--- config.mk ---
export PLATFORM = asap7
export DESIGN_NAME = writeback_arbiter_flat
export DESIGN_NICKNAME = d
export VERILOG_FILES = /design/src/rtl/venus_wb_pkg.sv /design/src/rtl/writeback_arbiter_if.sv /design/src/rtl/writeback_arbiter_rr.sv /design/src/rtl/writeback_arbiter.sv /design/src/flat_wrapper.sv
export SDC_FILE = /design/constraint.sdc
export NUM_CORES = 1
export LEC_CHECK = 0
export BUFFER_PORTS_ARGS = -buffer_cell BUFx4_ASAP7_75t_R
export CORE_AREA = 1 1 12.1 23.3
export CORNER = TC
export CTS_CLUSTER_SIZE = 40
export DETAILED_ROUTE_END_ITERATION = 16
export DIE_AREA = 0 0 13.1 24.3
export MAX_ROUTING_LAYER = M5
export PLACE_DENSITY = 0.66
export SYNTH_ARGS = -nofsm -noshare
export SYNTH_HDL_FRONTEND = slang
export SYNTH_HIERARCHICAL = 1
export SYNTH_MINIMUM_KEEP_SIZE = 0
export SYNTH_SLANG_ARGS = --single-unit
--- constraint.sdc ---
# times in ps, capacitances in fF
create_clock -name clk -period 399 [get_ports clk]
set_input_delay 79.8 -clock clk [delete_from_list [all_inputs] [get_ports clk]]
set_output_delay 79.8 -clock clk [all_outputs]
set_load 5 [all_outputs]
--- src/rtl/venus_wb_pkg.sv ---
// ----------------------------------------------------------------------------
// venus_wb_pkg
// Shared definitions for the write-back arbiter slice: default widths, the
// write-back request record, and a small modulo-increment helper used by the
// round-robin pointer.
// ----------------------------------------------------------------------------
package venus_wb_pkg;

    localparam int NUM_REQ = 3;   // default number of write-back requesters
    localparam int DATA_W  = 32;  // register data width
    localparam int AW      = 5;   // register address width (2**AW registers)
    localparam int FLAG_W  = 6;   // flag register width

    // One pending write-back as seen by the arbiter.
    typedef struct packed {
        logic [AW-1:0]     addr;
        logic [DATA_W-1:0] data;
        logic              flag_we;
        logic [FLAG_W-1:0] flag;
    } wb_req_t;

    // Next index after idx in a ring of n entries.
    function automatic int wrap_inc(int idx, int n);
        return (idx + 1 >= n) ? 0 : idx + 1;
    endfunction

endpackage

--- src/rtl/writeback_arbiter_if.sv ---
// ----------------------------------------------------------------------------
// writeback_arbiter_if
// Requester side of the write-back arbiter: per-requester valid/ready plus the
// packed address, data and flag fields (requester i occupies the LSB-first
// slice i).
//   master : execute units (drive valid/addr/data/flags, observe ready)
//   slave  : the arbiter (observes requests, drives ready)
// ----------------------------------------------------------------------------
interface writeback_arbiter_if #(
    parameter int NUM_REQ = venus_wb_pkg::NUM_REQ,
    parameter int DATA_W  = venus_wb_pkg::DATA_W,
    parameter int AW      = venus_wb_pkg::AW,
    parameter int FLAG_W  = venus_wb_pkg::FLAG_W
);

    logic [NUM_REQ-1:0]        req_valid_i;
    logic [NUM_REQ-1:0]        req_ready_o;
    logic [NUM_REQ*AW-1:0]     req_addr_i;
    logic [NUM_REQ*DATA_W-1:0] req_data_i;
    logic [NUM_REQ-1:0]        req_flag_we_i;
    logic [NUM_REQ*FLAG_W-1:0] req_flag_i;

    modport master (
        output req_valid_i, req_addr_i, req_data_i, req_flag_we_i, req_flag_i,
        input  req_ready_o
    );

    modport slave (
        input  req_valid_i, req_addr_i, req_data_i, req_flag_we_i, req_flag_i,
        output req_ready_o
    );

endinterface

--- src/rtl/writeback_arbiter_rr.sv ---
// ----------------------------------------------------------------------------
// rr_arbiter
// Round-robin arbiter. The winner is the first valid index at or after ptr,
// wrapping modulo N; ptr moves to winner+1 whenever a grant is issued and
// holds otherwise.
//   clk, rst : clock, asynchronous active-low reset (ptr -> 0)
//   valid    : N request lines
//   grant    : one-hot (or zero) grant, combinational from valid and ptr
// ----------------------------------------------------------------------------
module rr_arbiter
    import venus_wb_pkg::*;
#(
    parameter int N = 3
) (
    input  logic         clk,
    input  logic         rst,
    input  logic [N-1:0] valid,
    output logic [N-1:0] grant
);

    localparam int PW = (N > 1) ? $clog2(N) : 1;

    logic [PW-1:0] ptr;
    logic [PW-1:0] ptr_next;
    logic [N-1:0]  upper_mask;
    logic [N-1:0]  upper;
    logic [N-1:0]  pick_src;

    // Requests at or above ptr take priority; if there are none the search
    // has wrapped and the lowest valid index wins. Isolating the lowest set
    // bit of the chosen vector yields a one-hot grant.
    // NOTE: every signal written here gets a default first, so no path leaves
    // a value unassigned and no latch is inferred.
    always_comb begin
        upper_mask = ~((N'(1) << ptr) - N'(1));
        upper      = valid & upper_mask;
        pick_src   = (|upper) ? upper : valid;
        grant      = pick_src & (~pick_src + N'(1));
        ptr_next   = ptr;
        for (int i = 0; i < N; i++) begin
            if (grant[i]) begin
                ptr_next = PW'(wrap_inc(i, N));
            end
        end
    end

    // NOTE: sequential state uses non-blocking assignments so every register
    // samples pre-edge values regardless of block evaluation order.
    always_ff @(posedge clk or negedge rst) begin
        if (!rst) begin
            ptr <= '0;
        end else begin
            ptr <= ptr_next;
        end
    end

endmodule

--- src/rtl/writeback_arbiter.sv ---
// ----------------------------------------------------------------------------
// writeback_arbiter
// Shares the single register-file write-back port and the flag register write
// among NUM_REQ execute units (round-robin, valid/ready), and keeps the
// per-register reservation scoreboard exposed as busy_o.
//   clk, rst        : clock, asynchronous active-low reset
//   req_if (slave)  : requester valid/ready, addr, data, flag_we, flag
//   rsv_valid_i/rsv_addr_i/rsv_ready_o : issue-stage reservation handshake
//   busy_o          : reservation bitmap, 1 = write outstanding
//   wb_o/wb_addr_o/wb_data_o     : registered register-file write port
//   flag_write_o/flag_data_o     : registered flag register write port
// Optional build macro WB_ARB_ERR_EN adds err_o, a sticky flag raised when a
// write-back retires to a register that was not reserved.
// The parameters must match those of the connected interface instance.
// ----------------------------------------------------------------------------
module writeback_arbiter #(
    parameter int NUM_REQ = venus_wb_pkg::NUM_REQ,
    parameter int DATA_W  = venus_wb_pkg::DATA_W,
    parameter int AW      = venus_wb_pkg::AW,
    parameter int FLAG_W  = venus_wb_pkg::FLAG_W
) (
    input  logic                clk,
    input  logic                rst,
    writeback_arbiter_if.slave  req_if,
    input  logic                rsv_valid_i,
    input  logic [AW-1:0]       rsv_addr_i,
    output logic                rsv_ready_o,
    output logic [2**AW-1:0]    busy_o,
    output logic                wb_o,
    output logic [AW-1:0]       wb_addr_o,
    output logic [DATA_W-1:0]   wb_data_o,
    output logic                flag_write_o,
    output logic [FLAG_W-1:0]   flag_data_o
`ifdef WB_ARB_ERR_EN
    ,
    output logic                err_o
`endif
);

    localparam int NREG = 2**AW;

    logic [NUM_REQ-1:0] grant;
    logic [NUM_REQ-1:0] ready;
    logic               any_grant;
    logic [AW-1:0]      sel_addr;
    logic [DATA_W-1:0]  sel_data;
    logic               sel_flag_we;
    logic [FLAG_W-1:0]  sel_flag;
    logic [NREG-1:0]    set_mask;
    logic [NREG-1:0]    clr_mask;

    rr_arbiter #(.N(NUM_REQ)) u_rr (
        .clk   (clk),
        .rst   (rst),
        .valid (req_if.req_valid_i),
        .grant (grant)
    );

    // Handshakes are suppressed while reset is held so nothing is accepted
    // into a pipeline that reset is about to discard.
    assign ready              = grant & {NUM_REQ{rst}};
    assign req_if.req_ready_o = ready;
    assign any_grant          = |ready;

    // A busy register is refused (WAW stall); the issue stage retries.
    assign rsv_ready_o = rst & rsv_valid_i & ~busy_o[rsv_addr_i];

    // Steer the winning requester's fields to the output stage.
    always_comb begin
        sel_addr    = '0;
        sel_data    = '0;
        sel_flag_we = 1'b0;
        sel_flag    = '0;
        for (int i = 0; i < NUM_REQ; i++) begin
            if (ready[i]) begin
                sel_addr    = req_if.req_addr_i[i*AW +: AW];
                sel_data    = req_if.req_data_i[i*DATA_W +: DATA_W];
                sel_flag_we = req_if.req_flag_we_i[i];
                sel_flag    = req_if.req_flag_i[i*FLAG_W +: FLAG_W];
            end
        end
    end

    // Output stage: strobes pulse for one cycle per accepted request; data
    // fields hold their last value while the strobes are low.
    always_ff @(posedge clk or negedge rst) begin
        if (!rst) begin
            wb_o         <= 1'b0;
            wb_addr_o    <= '0;
            wb_data_o    <= '0;
            flag_write_o <= 1'b0;
            flag_data_o  <= '0;
        end else begin
            wb_o         <= any_grant;
            flag_write_o <= any_grant & sel_flag_we;
            if (any_grant) begin
                wb_addr_o <= sel_addr;
                wb_data_o <= sel_data;
            end
            if (any_grant && sel_flag_we) begin
                flag_data_o <= sel_flag;
            end
        end
    end

    // The clear retires the write-back currently on the port (the register
    // cell writes at the end of this cycle); a same-edge set of the same
    // register wins because it is OR-ed in after the clear.
    always_comb begin
        set_mask = '0;
        clr_mask = '0;
        if (rsv_ready_o) begin
            set_mask[rsv_addr_i] = 1'b1;
        end
        if (wb_o) begin
            clr_mask[wb_addr_o] = 1'b1;
        end
    end

    // NOTE: the scoreboard is a flop bitmap, not a RAM, and must be reset:
    // stale reservations after reset would stall issue forever.
    always_ff @(posedge clk or negedge rst) begin
        if (!rst) begin
            busy_o <= '0;
        end else begin
            busy_o <= (busy_o & ~clr_mask) | set_mask;
        end
    end

`ifdef WB_ARB_ERR_EN
    // Sticky: a retiring write-back whose register was not reserved.
    always_ff @(posedge clk or negedge rst) begin
        if (!rst) begin
            err_o <= 1'b0;
        end else if (wb_o && !busy_o[wb_addr_o]) begin
            err_o <= 1'b1;
        end
    end
`endif

endmodule

--- src/flat_wrapper.sv ---
// flat-port wrapper written by rule: the top's interface ports become plain ports
module writeback_arbiter_flat 
#(
    parameter int NUM_REQ = venus_wb_pkg::NUM_REQ,
    parameter int DATA_W  = venus_wb_pkg::DATA_W,
    parameter int AW      = venus_wb_pkg::AW,
    parameter int FLAG_W  = venus_wb_pkg::FLAG_W
)
  (clk, rst, rsv_valid_i, rsv_addr_i, rsv_ready_o, busy_o, wb_o, wb_addr_o, wb_data_o, flag_write_o, flag_data_o, req_if_req_valid_i, req_if_req_addr_i, req_if_req_data_i, req_if_req_flag_we_i, req_if_req_flag_i, req_if_req_ready_o);
  writeback_arbiter_if #(.NUM_REQ(NUM_REQ), .DATA_W(DATA_W), .AW(AW), .FLAG_W(FLAG_W)) req_if_i ();
  input  logic clk;
  input  logic rst;
  input  logic rsv_valid_i;
  input  logic [AW-1:0] rsv_addr_i;
  output logic rsv_ready_o;
  output logic [2**AW-1:0] busy_o;
  output logic wb_o;
  output logic [AW-1:0] wb_addr_o;
  output logic [DATA_W-1:0] wb_data_o;
  output logic flag_write_o;
  output logic [FLAG_W-1:0] flag_data_o;
  input wire logic [$bits(req_if_i.req_valid_i)-1:0] req_if_req_valid_i;
  input wire logic [$bits(req_if_i.req_addr_i)-1:0] req_if_req_addr_i;
  input wire logic [$bits(req_if_i.req_data_i)-1:0] req_if_req_data_i;
  input wire logic [$bits(req_if_i.req_flag_we_i)-1:0] req_if_req_flag_we_i;
  input wire logic [$bits(req_if_i.req_flag_i)-1:0] req_if_req_flag_i;
  output wire logic [$bits(req_if_i.req_ready_o)-1:0] req_if_req_ready_o;
  assign req_if_i.req_valid_i = req_if_req_valid_i;
  assign req_if_i.req_addr_i = req_if_req_addr_i;
  assign req_if_i.req_data_i = req_if_req_data_i;
  assign req_if_i.req_flag_we_i = req_if_req_flag_we_i;
  assign req_if_i.req_flag_i = req_if_req_flag_i;
  assign req_if_req_ready_o = req_if_i.req_ready_o;
  writeback_arbiter #(.NUM_REQ(NUM_REQ), .DATA_W(DATA_W), .AW(AW), .FLAG_W(FLAG_W)) u_core (.clk(clk), .rst(rst), .req_if(req_if_i), .rsv_valid_i(rsv_valid_i), .rsv_addr_i(rsv_addr_i), .rsv_ready_o(rsv_ready_o), .busy_o(busy_o), .wb_o(wb_o), .wb_addr_o(wb_addr_o), .wb_data_o(wb_data_o), .flag_write_o(flag_write_o), .flag_data_o(flag_data_o));
endmodule
* After elaboration in Yosys (flattened, before gate mapping)
Index checks and enable logic that the tools add are counted.
W data, S select, Z words.
** Storage, ports and cells
- Input bits :: 143
- Bits in registers :: 79
- Output and inout bits :: 81
** Cells by class
- Magnitude comparators :: 4
- Bitwise operators :: 12
- Reductions and logical operators :: 6
- Shifts and indexed selects :: 1
- Add/subtract/negate cells :: 2
- Mux-type cells :: 24
** Operator list (count)
- $mux W32 :: 5
- $and A32 B32 Y32 :: 1
- $not A32 Y32 :: 1
- $or A32 B32 Y32 :: 1
- $mux W6 :: 3
- $mux W5 :: 3
- $lt A5 B6 Y1 const B :: 2
- $demux W1 S5 :: 2
- $ge A5 B1 Y1 const B :: 2
- $and A3 B3 Y3 :: 3
- $mux W1 :: 6
- $mux W2 :: 3
- $not A3 Y3 :: 2
- $reduce_or A3 Y1 :: 2
- $bmux W1 S5 :: 1
- $add A3 B1 Y3 const B :: 1
- $and A1 B1 Y1 :: 3
- $logic_and A1 B1 Y1 :: 3
- $mux W3 :: 1
- $reduce_bool A3 Y1 :: 1
- $shl A1 B2 Y3 const A :: 1
- $sub A3 B2 Y3 const B :: 1
- $not A1 Y1 :: 1

* Logic depth before layout (Yosys ltp)
Gate-level depths: netlist of the first run.
- Depth in word-level cells :: 14
- Mapped depth :: 10
- Mapped depth without buffers :: 8

* Modules after synthesis
Netlist of the first run, hierarchy kept.
** By module, submodules not included
- writeback_arbiter :: cells an instance 514, area each 69.853 um2, times used 1
- rr_arbiter :: cells an instance 21, area each 2.464 um2, times used 1

* Least setup slack after synthesis of the first run
Ideal clock, no wire load.
- Path kind :: input-to-output
- Start :: input port rsv_addr_i[0]
- End :: output port rsv_ready_o
- Data required time :: 319.2 ps
- Slack :: 29.7 ps
- Stages :: 6
- Data arrival time :: 289.5 ps
- Path through :: INVx1 -> OA211x2 -> OAI21x1 -> AND5x1 -> BUFx2 -> AND4x2
** Between the ends
- Cells in the longest elaborated chain, start to end :: 4
** Ends and longest elaborated chain
- from (decl) :: line flat_wrapper.sv:14 : input logic [AW-1:0] rsv_addr_i;
- $bmux W1 S5 :: line writeback_arbiter.sv:66 : assign rsv_ready_o = rst & rsv_valid_i & ~busy_o[rsv_addr_i];
- $mux W1 (not written as such) :: line writeback_arbiter.sv:66
- $not A1 Y1 :: line writeback_arbiter.sv:66
- $and A1 B1 Y1 :: line writeback_arbiter.sv:66
- to (decl) :: line flat_wrapper.sv:15 : output logic rsv_ready_o;
Every way passes these cells. The select of a mux whose other input is x is not followed.

* Worst setup path after layout of the first run
Ends and elaborated chain as after synthesis.

==> flow_summary.json, run 1 <==
{
  "status": "finished clean",
  "hp-class": "input pin to async pin",
  "drive_above_1_share_pct": 42.3,
  "ctsLongestPathBuffers": 2,
  "power_w": 0.00116,
  "hold_viol_final": 0,
  "layout_commonest_cell": "BUFx4",
  "synth_warnings": 34,
  "synth.distinct_cells": 33,
  "maxCapViolCount": 0,
  "switching_power_w": 0.000470,
  "cts-root-buf": "BUFx8",
  "critPathRequiredTime_ps": 319,
  "p_per_area_nw_per_um2": 11100,
  "initial_core_util_pct": 29.5,
  "drtAntennaViolNets": 0,
  "yosysTopAreaCellShare_pct": 41.4,
  "routedWlPerCell_um": 2.24,
  "io_buffers": 223,
  "grt_max_degree": 47,
  "intPower_w": 0.000690,
  "reg2reg_depth": 8,
  "synth-seq-cells": 79,
  "worstMarginPinSlew_ps": 156,
  "critical_path_arrival_ps": 309,
  "dpl.hpwl_um": 1710,
  "drt-initial-drc-count": 186,
  "synth-seq-area-share_pct": 41.4,
  "clock_latency_ps": 56,
  "syn_area_per_cell_um2": 0.135,
  "finalNonFillerCells": 997,
  "via_per_inst": 6.61,
  "multi_input_area_um2": 34.8,
  "finalSetupViolations": 0,
  "r2r_slack_ps": 17,
  "drt_wl_total_um": 2230,
  "die_x_um": 13.1,
  "peakVddDrop_mv": 5.82,
  "rows": 82,
  "whs_ps": 32.8,
  "cp-end-kind": "primary output",
  "path_class": "input pin to primary output",
  "comb_power_share_pct": 51.7,
  "synth_area_leaders": "DFFASRHQNx1 (41%), AO21x1 (8.5%), AO221x1 (7.5%), OA21x2 (5.5%), INVx1 (5.3%)",
  "hold_buffers": 0,
  "fin_crit_sh_pct": 97.4,
  "synth_area_leader_cell": "DFFASRHQNx1",
  "synth_flop_cell": "DFFASRHQNx1",
  "fmax_mhz": 2570,
  "final_cell_mix": "BUFx4 (223), INVx1 (87), DFFASRHQNx1 (79), TIEHIx1 (79), AO21x1 (70)",
  "h-tree-depth": 3,
  "num_antenna_cells": 0,
  "area_growth_pct": 44.5,
  "skew_ps": 3.36,
  "setup_tns_ps": 0,
  "drc": 0,
  "seqPwrFrac_pct": 31.1,
  "cts_tree": "built",
  "grt_pass1_vias": 6116,
  "rsz0062_at_grt": "false",
  "grt-ovfl-total": 0,
  "dp_cells": 980,
  "synth_cells": 535,
  "dieArea_um2": 318,
  "async_reset_ff_share_pct": 100,
  "first_pass_iters": 4,
  "globalplace.congestion": 0.593,
  "p_clk_share_pct": 17.2,
  "p_leak_nw": 78.0,
  "cts_inserted_buffers": 9,
  "drv_slew": 0,
  "critPathMaxFanout": 10,
  "max_slew_margin_pct": 51.2,
  "synthesis.area_um2": 72.3,
  "cp-start-kind": "input pin",
  "cts.sinks": 79,
  "regToRegStartpoint": "u_core/u_rr/ptr[0]$_DFFE_PN0P_",
  "finalWorstSetupSlack_ps": 10.5,
  "fin_crit_ps": 388,
  "nNetsFinal": 971,
  "fill_cells": 1289,
  "ios": 224,
  "grt.total_usage_pct": 11.0,
  "grt_first_pass_wirelength_um": 3350,
  "die_h_um": 24.3,
  "dp_slack_ps": 7.74,
  "r2r_end": "u_core/wb_addr_o[0]$_DFFE_PN0P_",
  "register_area_um2": 29.9,
  "vias": 6588,
  "switching_share_pct": 40.5,
  "clk_pin_slew_ps": 17,
  "core_um2": 245
}
==> metal layers <==
metal,share of wire [%],wire (um),vias up,track usage (%)
M2,38,855,3591,20.5
M5,3.6,81,0,2.64
M1,-,-,2413,-
M6,0,0,0,-
M3,43,954,513,15.0
M7,0,0,-,-
M4,15,342,71,3.75
==> power by group through the flow <==
stage                     clock network, W  registers [W]  logic (W)
after floorplan                          0       0.000358   0.000392
after global placement                   0       0.000366   0.000598
after detailed placement                 0       0.000366   0.000601
after CTS                         0.000203       0.000361   0.000603
after global routing              0.000210       0.000366   0.000625
final                             0.000199       0.000361   0.000600
==> how the worst max path moves through the flow <==
| stage | slack (ps) | cells after the start | to | from |
|---|---|---|---|---|
| floorplan | 30 | 6 | rsv_ready_o | rsv_addr_i[0] |
| global placement | 10 | 7 | rsv_ready_o | rsv_addr_i[1] |
| detailed placement | 8 | 9 | u_core/wb_addr_o[0]$_DFFE_PN0P_ | req_if_req_valid_i[2] |
| CTS | 6 | 6 | req_if_req_ready_o[2] | u_core/u_rr/ptr[1]$_DFFE_PN0P_ |
| global route | 2 | 6 | rsv_ready_o | u_core/busy_o[23]$_DFF_PN0_ |
| finish | 11 | 7 | rsv_ready_o | rsv_addr_i[0] |
==> logic make-up (layout without fill, tap and decap cells) <==
| group | Yosys count | count (layout) | synth area share, % |
|---|---|---|---|
| compound gates | 218 | 218 | 34.8 |
| fa+ha+maj | 1 | 1 | 0.181 |
| buf+inv | 131 | 352 | 10.3 |
| flops | 79 | 79 | 41.4 |
| other cells | 2 | 79 | 0.121 |
| simple gates | 104 | 104 | 13.1 |
==> repair_timing <==
action                                  4_1_cts  5_1_grt
setup buffers                                 0        1
resized for setup                             0        1
endpoints found under the setup margin        0        2
==> worst max-delay path, stage by stage <==
cell	delay, ps
BUFx4	21
INVx1	28
OA211x2	53
OAI21x1	13
AND5x1	44
AND4x2	37
BUFx4	30
==> state kept, by name, summed over array words and instances (netlist names) <==
signal / count
u_core/busy_o: 32
u_core/flag_data_o: 6
u_core/flag_write_o: 1
u_core/u_rr/ptr: 2
u_core/wb_addr_o: 5
u_core/wb_data_o: 32
u_core/wb_o: 1
==> cell usage after synthesis, types with 2 or more instances <==
library cell and n:
INVx2 3, OR4x1 4, AO32x1 24, OA21x2 39, AND4x1 6, NAND2x1 18, AO21x1 70, NOR2x1 11
TIEHIx1 2, AND3x1 30, AO31x2 9, AOI21x1 24, OA211x2 9, BUFx6f 2, OR3x1 4, BUFx2 25
BUFx3 11, AND2x2 25, OA22x2 2, INVx1 88, AO221x1 37, AND5x1 3, DFFASRHQNx1 79
==> metrics by stage <==
stage / utilization [%] / cell area, um^2
2_1_floorplan: - / 75.7
3_3_place_gp: 41.5 / 102
3_5_place_dp: 41.5 / 102
4_1_cts: 42.6 / 104
5_1_grt: 42.6 / 104
6_report: 42.6 / 104
==> final cells by class <==
| class | count | share of cell area [%] |
|---|---|---|
| clock inverter | 5 | 0.642 |
| timing repair buffer | 245 | 23.7 |
| sequential | 79 | 28.7 |
| inverter | 91 | 3.87 |
| tie | 79 | 3.31 |
| multi-input combinational | 323 | 33.3 |
| clock buffer | 11 | 1.90 |
| tap | 164 | 4.58 |
Note: power is estimated with default switching activity, not from simulation.
==> run 2: changes to the inputs <==
Settings changed: CORE_AREA 1 1 12.1 23.3 to 1 1 9.7 18.5, DIE_AREA 0 0 13.1 24.3 to 0 0 10.7 19.5, PLACE_DENSITY 0.66 to 0.91.
Clock period 399 ps to 450 ps, I/O delays scaled along.
==> run 2 against run 1 <==
Compared with the run above: routed wire length shrank 11%; final cell count down 4.6%; worst hold slack got worse by 15 ps; critical path depth decreased by 1; sequential power is 12% lower; setup slack gained 5.4 ps; global-route usage grew 4.0 points; critical path type is now flop to primary output; largest cell class unchanged.
==> flow_summary.json, run 2 (same netlist as run 1, synthesis figures left out) <==
{
  "worstSetupPathDepth": 6,
  "skew_ps": 4.60,
  "cp_cell_sequence": "INVx1 -> AND2x2 -> AO32x1 -> NAND2x2 -> INVx2 -> BUFx4",
  "reg2reg_depth": 8,
  "io_buffers": 223,
  "reg_top3": "u_core/busy_o x32, u_core/wb_data_o x32, u_core/flag_data_o x6",
  "regToRegStartpoint": "u_core/u_rr/ptr[1]$_DFFE_PN0P_",
  "critPathMaxStageDelay_ps": 80,
  "max_slew_margin_pct": 49.3,
  "fin_crit_sh_pct": 96.5,
  "first_pass_iters": 4,
  "rsz0062_at_grt": "false",
  "globalplace.congestion": 0.627,
  "clk_pin_slew_ps": 27,
  "cp-end-kind": "primary output",
  "via_per_inst": 6.80,
  "drc": 0,
  "die_x_um": 10.7,
  "routed-wl-m4_um": 310,
  "dpl.hpwl_um": 1540,
  "cts_inserted_buffers": 9,
  "critPathBufInv": 3,
  "path_class": "flop to primary output",
  "area_growth_pct": 40.8,
  "worstMarginPinSlew_ps": 162,
  "drtAntennaViolNets": 0,
  "setup_tns_ps": 0,
  "finalWorstSetupSlack_ps": 15.9,
  "finalInstanceArea_um2": 102,
  "m3_usage_pct": 22.1,
  "maxCapViolCount": 0,
  "grt-ovfl-total": 0,
  "grt_first_pass_wirelength_um": 3070,
  "rows": 64,
  "hp-class": "input pin to async pin",
  "use_m2_pct": 25.9,
  "ctsLongestPathBuffers": 2,
  "fmax_mhz": 2300,
  "crit_slowest_cell": "DFFASRHQNx1",
  "dieArea_um2": 209,
  "h-tree-depth": 3,
  "final_cell_mix": "BUFx4 (232), INVx1 (87), DFFASRHQNx1 (79), TIEHIx1 (79), AO21x1 (70)",
  "cp-start-kind": "flop",
  "cts-root-buf": "BUFx4",
  "grt_pass1_vias": 6148,
  "nNetsFinal": 961,
  "crit_start": "u_core/u_rr/ptr[1]$_DFFE_PN0P_",
  "critPathRequiredTime_ps": 360,
  "ios": 224,
  "grt_util_m4_pct": 4.79,
  "initial_core_util_pct": 48.4,
  "wl_m2_um": 639,
  "cts.sinks": 79,
  "vias": 6463,
  "cts_setup_buffers": 0,
  "wl_m3_um": 936,
  "p_per_area_nw_per_um2": 9650,
  "die_h_um": 19.5,
  "drv_slew": 0,
  "register_area_um2": 29.9,
  "drive_above_1_share_pct": 41.6,
  "layout_commonest_cell": "BUFx4",
  "drt-initial-drc-count": 174,
  "critical_path_arrival_ps": 344,
  "routedWlPerCell_um": 2.09,
  "status": "finished clean",
  "core_um2": 149,
  "hold_viol_final": 0,
  "fin_crit_ps": 434,
  "dp_slack_ps": 33.2,
  "p_leak_nw": 75.5,
  "fill_cells": 765,
  "busiest_layer": "M2",
  "grt.total_usage_pct": 15.0,
  "cts_tree": "built",
  "num_antenna_cells": 0,
  "peakVddDrop_mv": 2.66,
  "clock_latency_ps": 65,
  "critPathMaxFanout": 13,
  "grt_max_degree": 53,
  "finalSetupViolations": 0,
  "drt_wl_total_um": 1980,
  "critical-path-top-delay-family": "buffers and inverters",
  "multi_input_area_um2": 34.8,
  "placed_area_um2": 99.8
}
==> run 2: changes by cell type in the layout (fill, tap and decap cells not counted), sizes merged <==
cell and delta:
BUF -10
==> run 2: area by class of cell <==
class                   instances  area share, %
repair buffers                235           23.4
well taps                     128           3.67
clock buffers                  11           1.30
inverters                      91           3.97
multi-input cells             323           34.2
flip-flops and latches         79           29.4
tie cells                      79           3.39
clock inverters                 5          0.644
==> run 2: where the power goes <==
group	leakage, nW	internal, W	switching, W
combinational	60.1	0.000242	0.000283
clock	2.21	0.0000604	0.0000781
sequential	13.2	0.000272	0.0000468
==> run 2: metrics by stage <==
step	power [W]	hold WS [ps]	std cells	util, %
floorplan	0.000665	66.5	612	-
global placement	0.000844	69.2	935	66.9
detailed placement	0.000849	69.6	935	66.9
CTS	0.000985	17.8	951	68.2
global route	0.00101	14.4	951	68.2
finish	0.000982	17.9	951	68.2
==> run 2: worst reg2reg max path: cells and delay by family, from the launching register on <==
family	cells	stage delay (ps)
buffers and inverters	2	84
flip-flops	1	80
AND/OR/NAND/NOR	3	74
AO/OA/AOI/OAI	3	156
==> run 2: per-layer routing <==
metal	vias to the layer above	part of all wire [%]
M2	3404	32
M5	0	4.9
M7	-	0
M4	109	16
M6	0	0
M1	2393	-
M3	557	47
==> run 2: final timing paths <==
path	end	slack, ps
worst min-delay path	u_core/u_rr/ptr[0]$_DFFE_PN0P_	18
worst min register to register	u_core/wb_data_o[8]$_DFFE_PN0P_	69
worst max-delay path	req_if_req_ready_o[2]	16
worst max register to register	u_core/flag_data_o[4]$_DFFE_PN0P_	51
max in group asynchronous	u_core/busy_o[0]$_DFF_PN0_	326
min in group clk	u_core/u_rr/ptr[1]$_DFFE_PN0P_	53
==> run 2: repair_timing <==
item / 4_1_cts / 5_1_grt
hold buffers: 0 / 0
endpoints found under the hold margin: 0 / 0
resized for setup: 1 / 0
endpoints found under the setup margin: 1 / 0
==> run 3: changes to the inputs <==
Settings changed: CORE_AREA 1 1 9.7 18.5 to 1 1 9.3 17.6, DIE_AREA 0 0 10.7 19.5 to 0 0 10.3 18.6, PLACE_DENSITY 0.91 to 0.95, TNS_END_PERCENT set to 1.
==> run 3 against run 2 <==
Compared with the run above: first-iteration DRC count is 14% higher; setup slack worse by 1.3 ps; global-route usage is 2.7 points higher; final area is 0.72% lower; sequential share of layout area is 0.21 points higher; critical path depth is 1 higher; largest power group unchanged; via count is 3.5% higher; final cell count is 0.84% lower; non-clock buffer count is 2 lower; sequential power hardly changed.
==> flow_summary.json, run 3 (same netlist as run 1, synthesis figures left out) <==
{
  "routed-wl-m4_um": 301,
  "fmax_mhz": 2300,
  "grt.total_usage_pct": 17.7,
  "cts-root-buf": "BUFx4",
  "drtAntennaViolNets": 0,
  "dieArea_um2": 192,
  "ios": 224,
  "globalplace.congestion": 0.756,
  "die_x_um": 10.3,
  "cp-end-kind": "primary output",
  "maxCapViolCount": 0,
  "top_layer": "M5",
  "area_growth_pct": 39.8,
  "critical_path_arrival_ps": 345,
  "grt_pass1_vias": 6648,
  "clock_latency_ps": 65,
  "die_h_um": 18.6,
  "setup_tns_ps": 0,
  "via_per_inst": 7.09,
  "core_um2": 136,
  "h-tree-depth": 3,
  "critPathMaxFanout": 11,
  "cts.sinks": 79,
  "drv_slew": 0,
  "nNetsFinal": 959,
  "cts_tree": "built",
  "wl_m3_um": 1110,
  "wl_m2_um": 540,
  "status": "finished clean",
  "hold_viol_final": 0,
  "p_leak_nw": 75.0,
  "fin_crit_sh_pct": 96.8,
  "io_buffers": 223,
  "skew_ps": 4.81,
  "worstMarginPinSlew_ps": 158,
  "grt-ovfl-total": 0,
  "peakVddDrop_mv": 3.41,
  "drive_above_1_share_pct": 41.3,
  "cp-start-kind": "input pin",
  "ctsLongestPathBuffers": 2,
  "whs_ps": 30.5,
  "finalSetupViolations": 0,
  "layout_commonest_cell": "BUFx4",
  "drc": 0,
  "drt_wl_total_um": 2130,
  "drt-initial-drc-count": 198,
  "max_slew_margin_pct": 50.6,
  "vias": 6689,
  "fill_cells": 621,
  "initial_core_util_pct": 53.1,
  "critPathRequiredTime_ps": 360,
  "grt_first_pass_wirelength_um": 3290,
  "num_antenna_cells": 0,
  "clk_pin_slew_ps": 27,
  "final_cell_mix": "BUFx4 (232), INVx1 (88), DFFASRHQNx1 (79), TIEHIx1 (79), AO21x1 (70)",
  "cts_inserted_buffers": 9,
  "path_class": "input pin to primary output",
  "rsz0062_at_grt": "false",
  "p_per_area_nw_per_um2": 9610,
  "grt_max_degree": 68,
  "hp-class": "input pin to async pin",
  "first_pass_iters": 6,
  "dpl.hpwl_um": 1720,
  "rows": 61,
  "fin_crit_ps": 435,
  "routedWlPerCell_um": 2.26,
  "reg_top3": "u_core/busy_o x32, u_core/wb_data_o x32, u_core/flag_data_o x6"
}
[run 3: worst paths after layout]
kind                                                     start                          endpoint  slack (ps)  cells after the start
worst max register to register  u_core/u_rr/ptr[1]$_DFFE_PN0P_   u_core/wb_data_o[4]$_DFFE_PN0P_          63                      8
worst max-delay path                             rsv_addr_i[0]                       rsv_ready_o          15                      7
max in group asynchronous                                  rst  u_core/wb_data_o[30]$_DFFE_PN0P_         319                      2
worst min-delay path                                       rst        u_core/busy_o[8]$_DFF_PN0_          30                      1
min in group clk                         req_if_req_valid_i[1]    u_core/u_rr/ptr[1]$_DFFE_PN0P_          53                      2
worst min register to register     u_core/busy_o[24]$_DFF_PN0_       u_core/busy_o[24]$_DFF_PN0_          68                      2
[run 3: through the flow]
stage | setup slack (ps) | util (%) | instances | area (um^2) | total power (W)
floorplan | 60.3 | - | 612 | 75.7 | 0.000665
global placement | 25.2 | 73.1 | 926 | 99.5 | 0.000843
detailed placement | 24.3 | 73.1 | 926 | 99.5 | 0.000852
CTS | 21.9 | 74.3 | 943 | 101 | 0.000971
global route | 11.2 | 74.3 | 943 | 101 | 0.000998
finish | 14.6 | 74.3 | 943 | 101 | 0.000971
[run 3: report_power, final]
group / leakage (nW) / internal [W] / switching [W]
Combinational: 60.1 / 0.000242 / 0.000286
Sequential: 13.2 / 0.000272 / 0.0000486
Clock: 1.74 / 0.0000434 / 0.0000790
Total: 75.0 / 0.000558 / 0.000414
[run 3: layout make-up]
type	instances	area [um^2]	area share, %
Inverter	91	4.02	3.98
Tap cell	122	3.56	3.52
Clock inverter	7	0.583	0.577
Multi-Input combinational cell	323	34.8	34.4
Sequential cell	79	29.9	29.6
Tie cell	79	3.46	3.42
Clock buffer	9	0.919	0.909
Timing Repair Buffer	233	23.8	23.6
[run 3: worst max-delay path: stages]
cell and delay, ps:
BUFx4 28, INVx1 36, OA211x2 56, OAI21x1 14, AND5x1 47, AND4x2 38, BUFx4 31
[run 3: timing repair]
item / 4_1_cts / 5_1_grt
resized for setup: 0 / 0
endpoints found under the setup margin: 1 / 0
hold buffers: 0 / 0
setup buffers: 1 / 0
[run 3: per-layer routing]
metal  track usage (%)  vias up
M1                   -     2389
M2                22.0     3437
M3                29.7      685
M4                7.49      178
M5                7.29        0
M6                   -        0
M7                   -        -
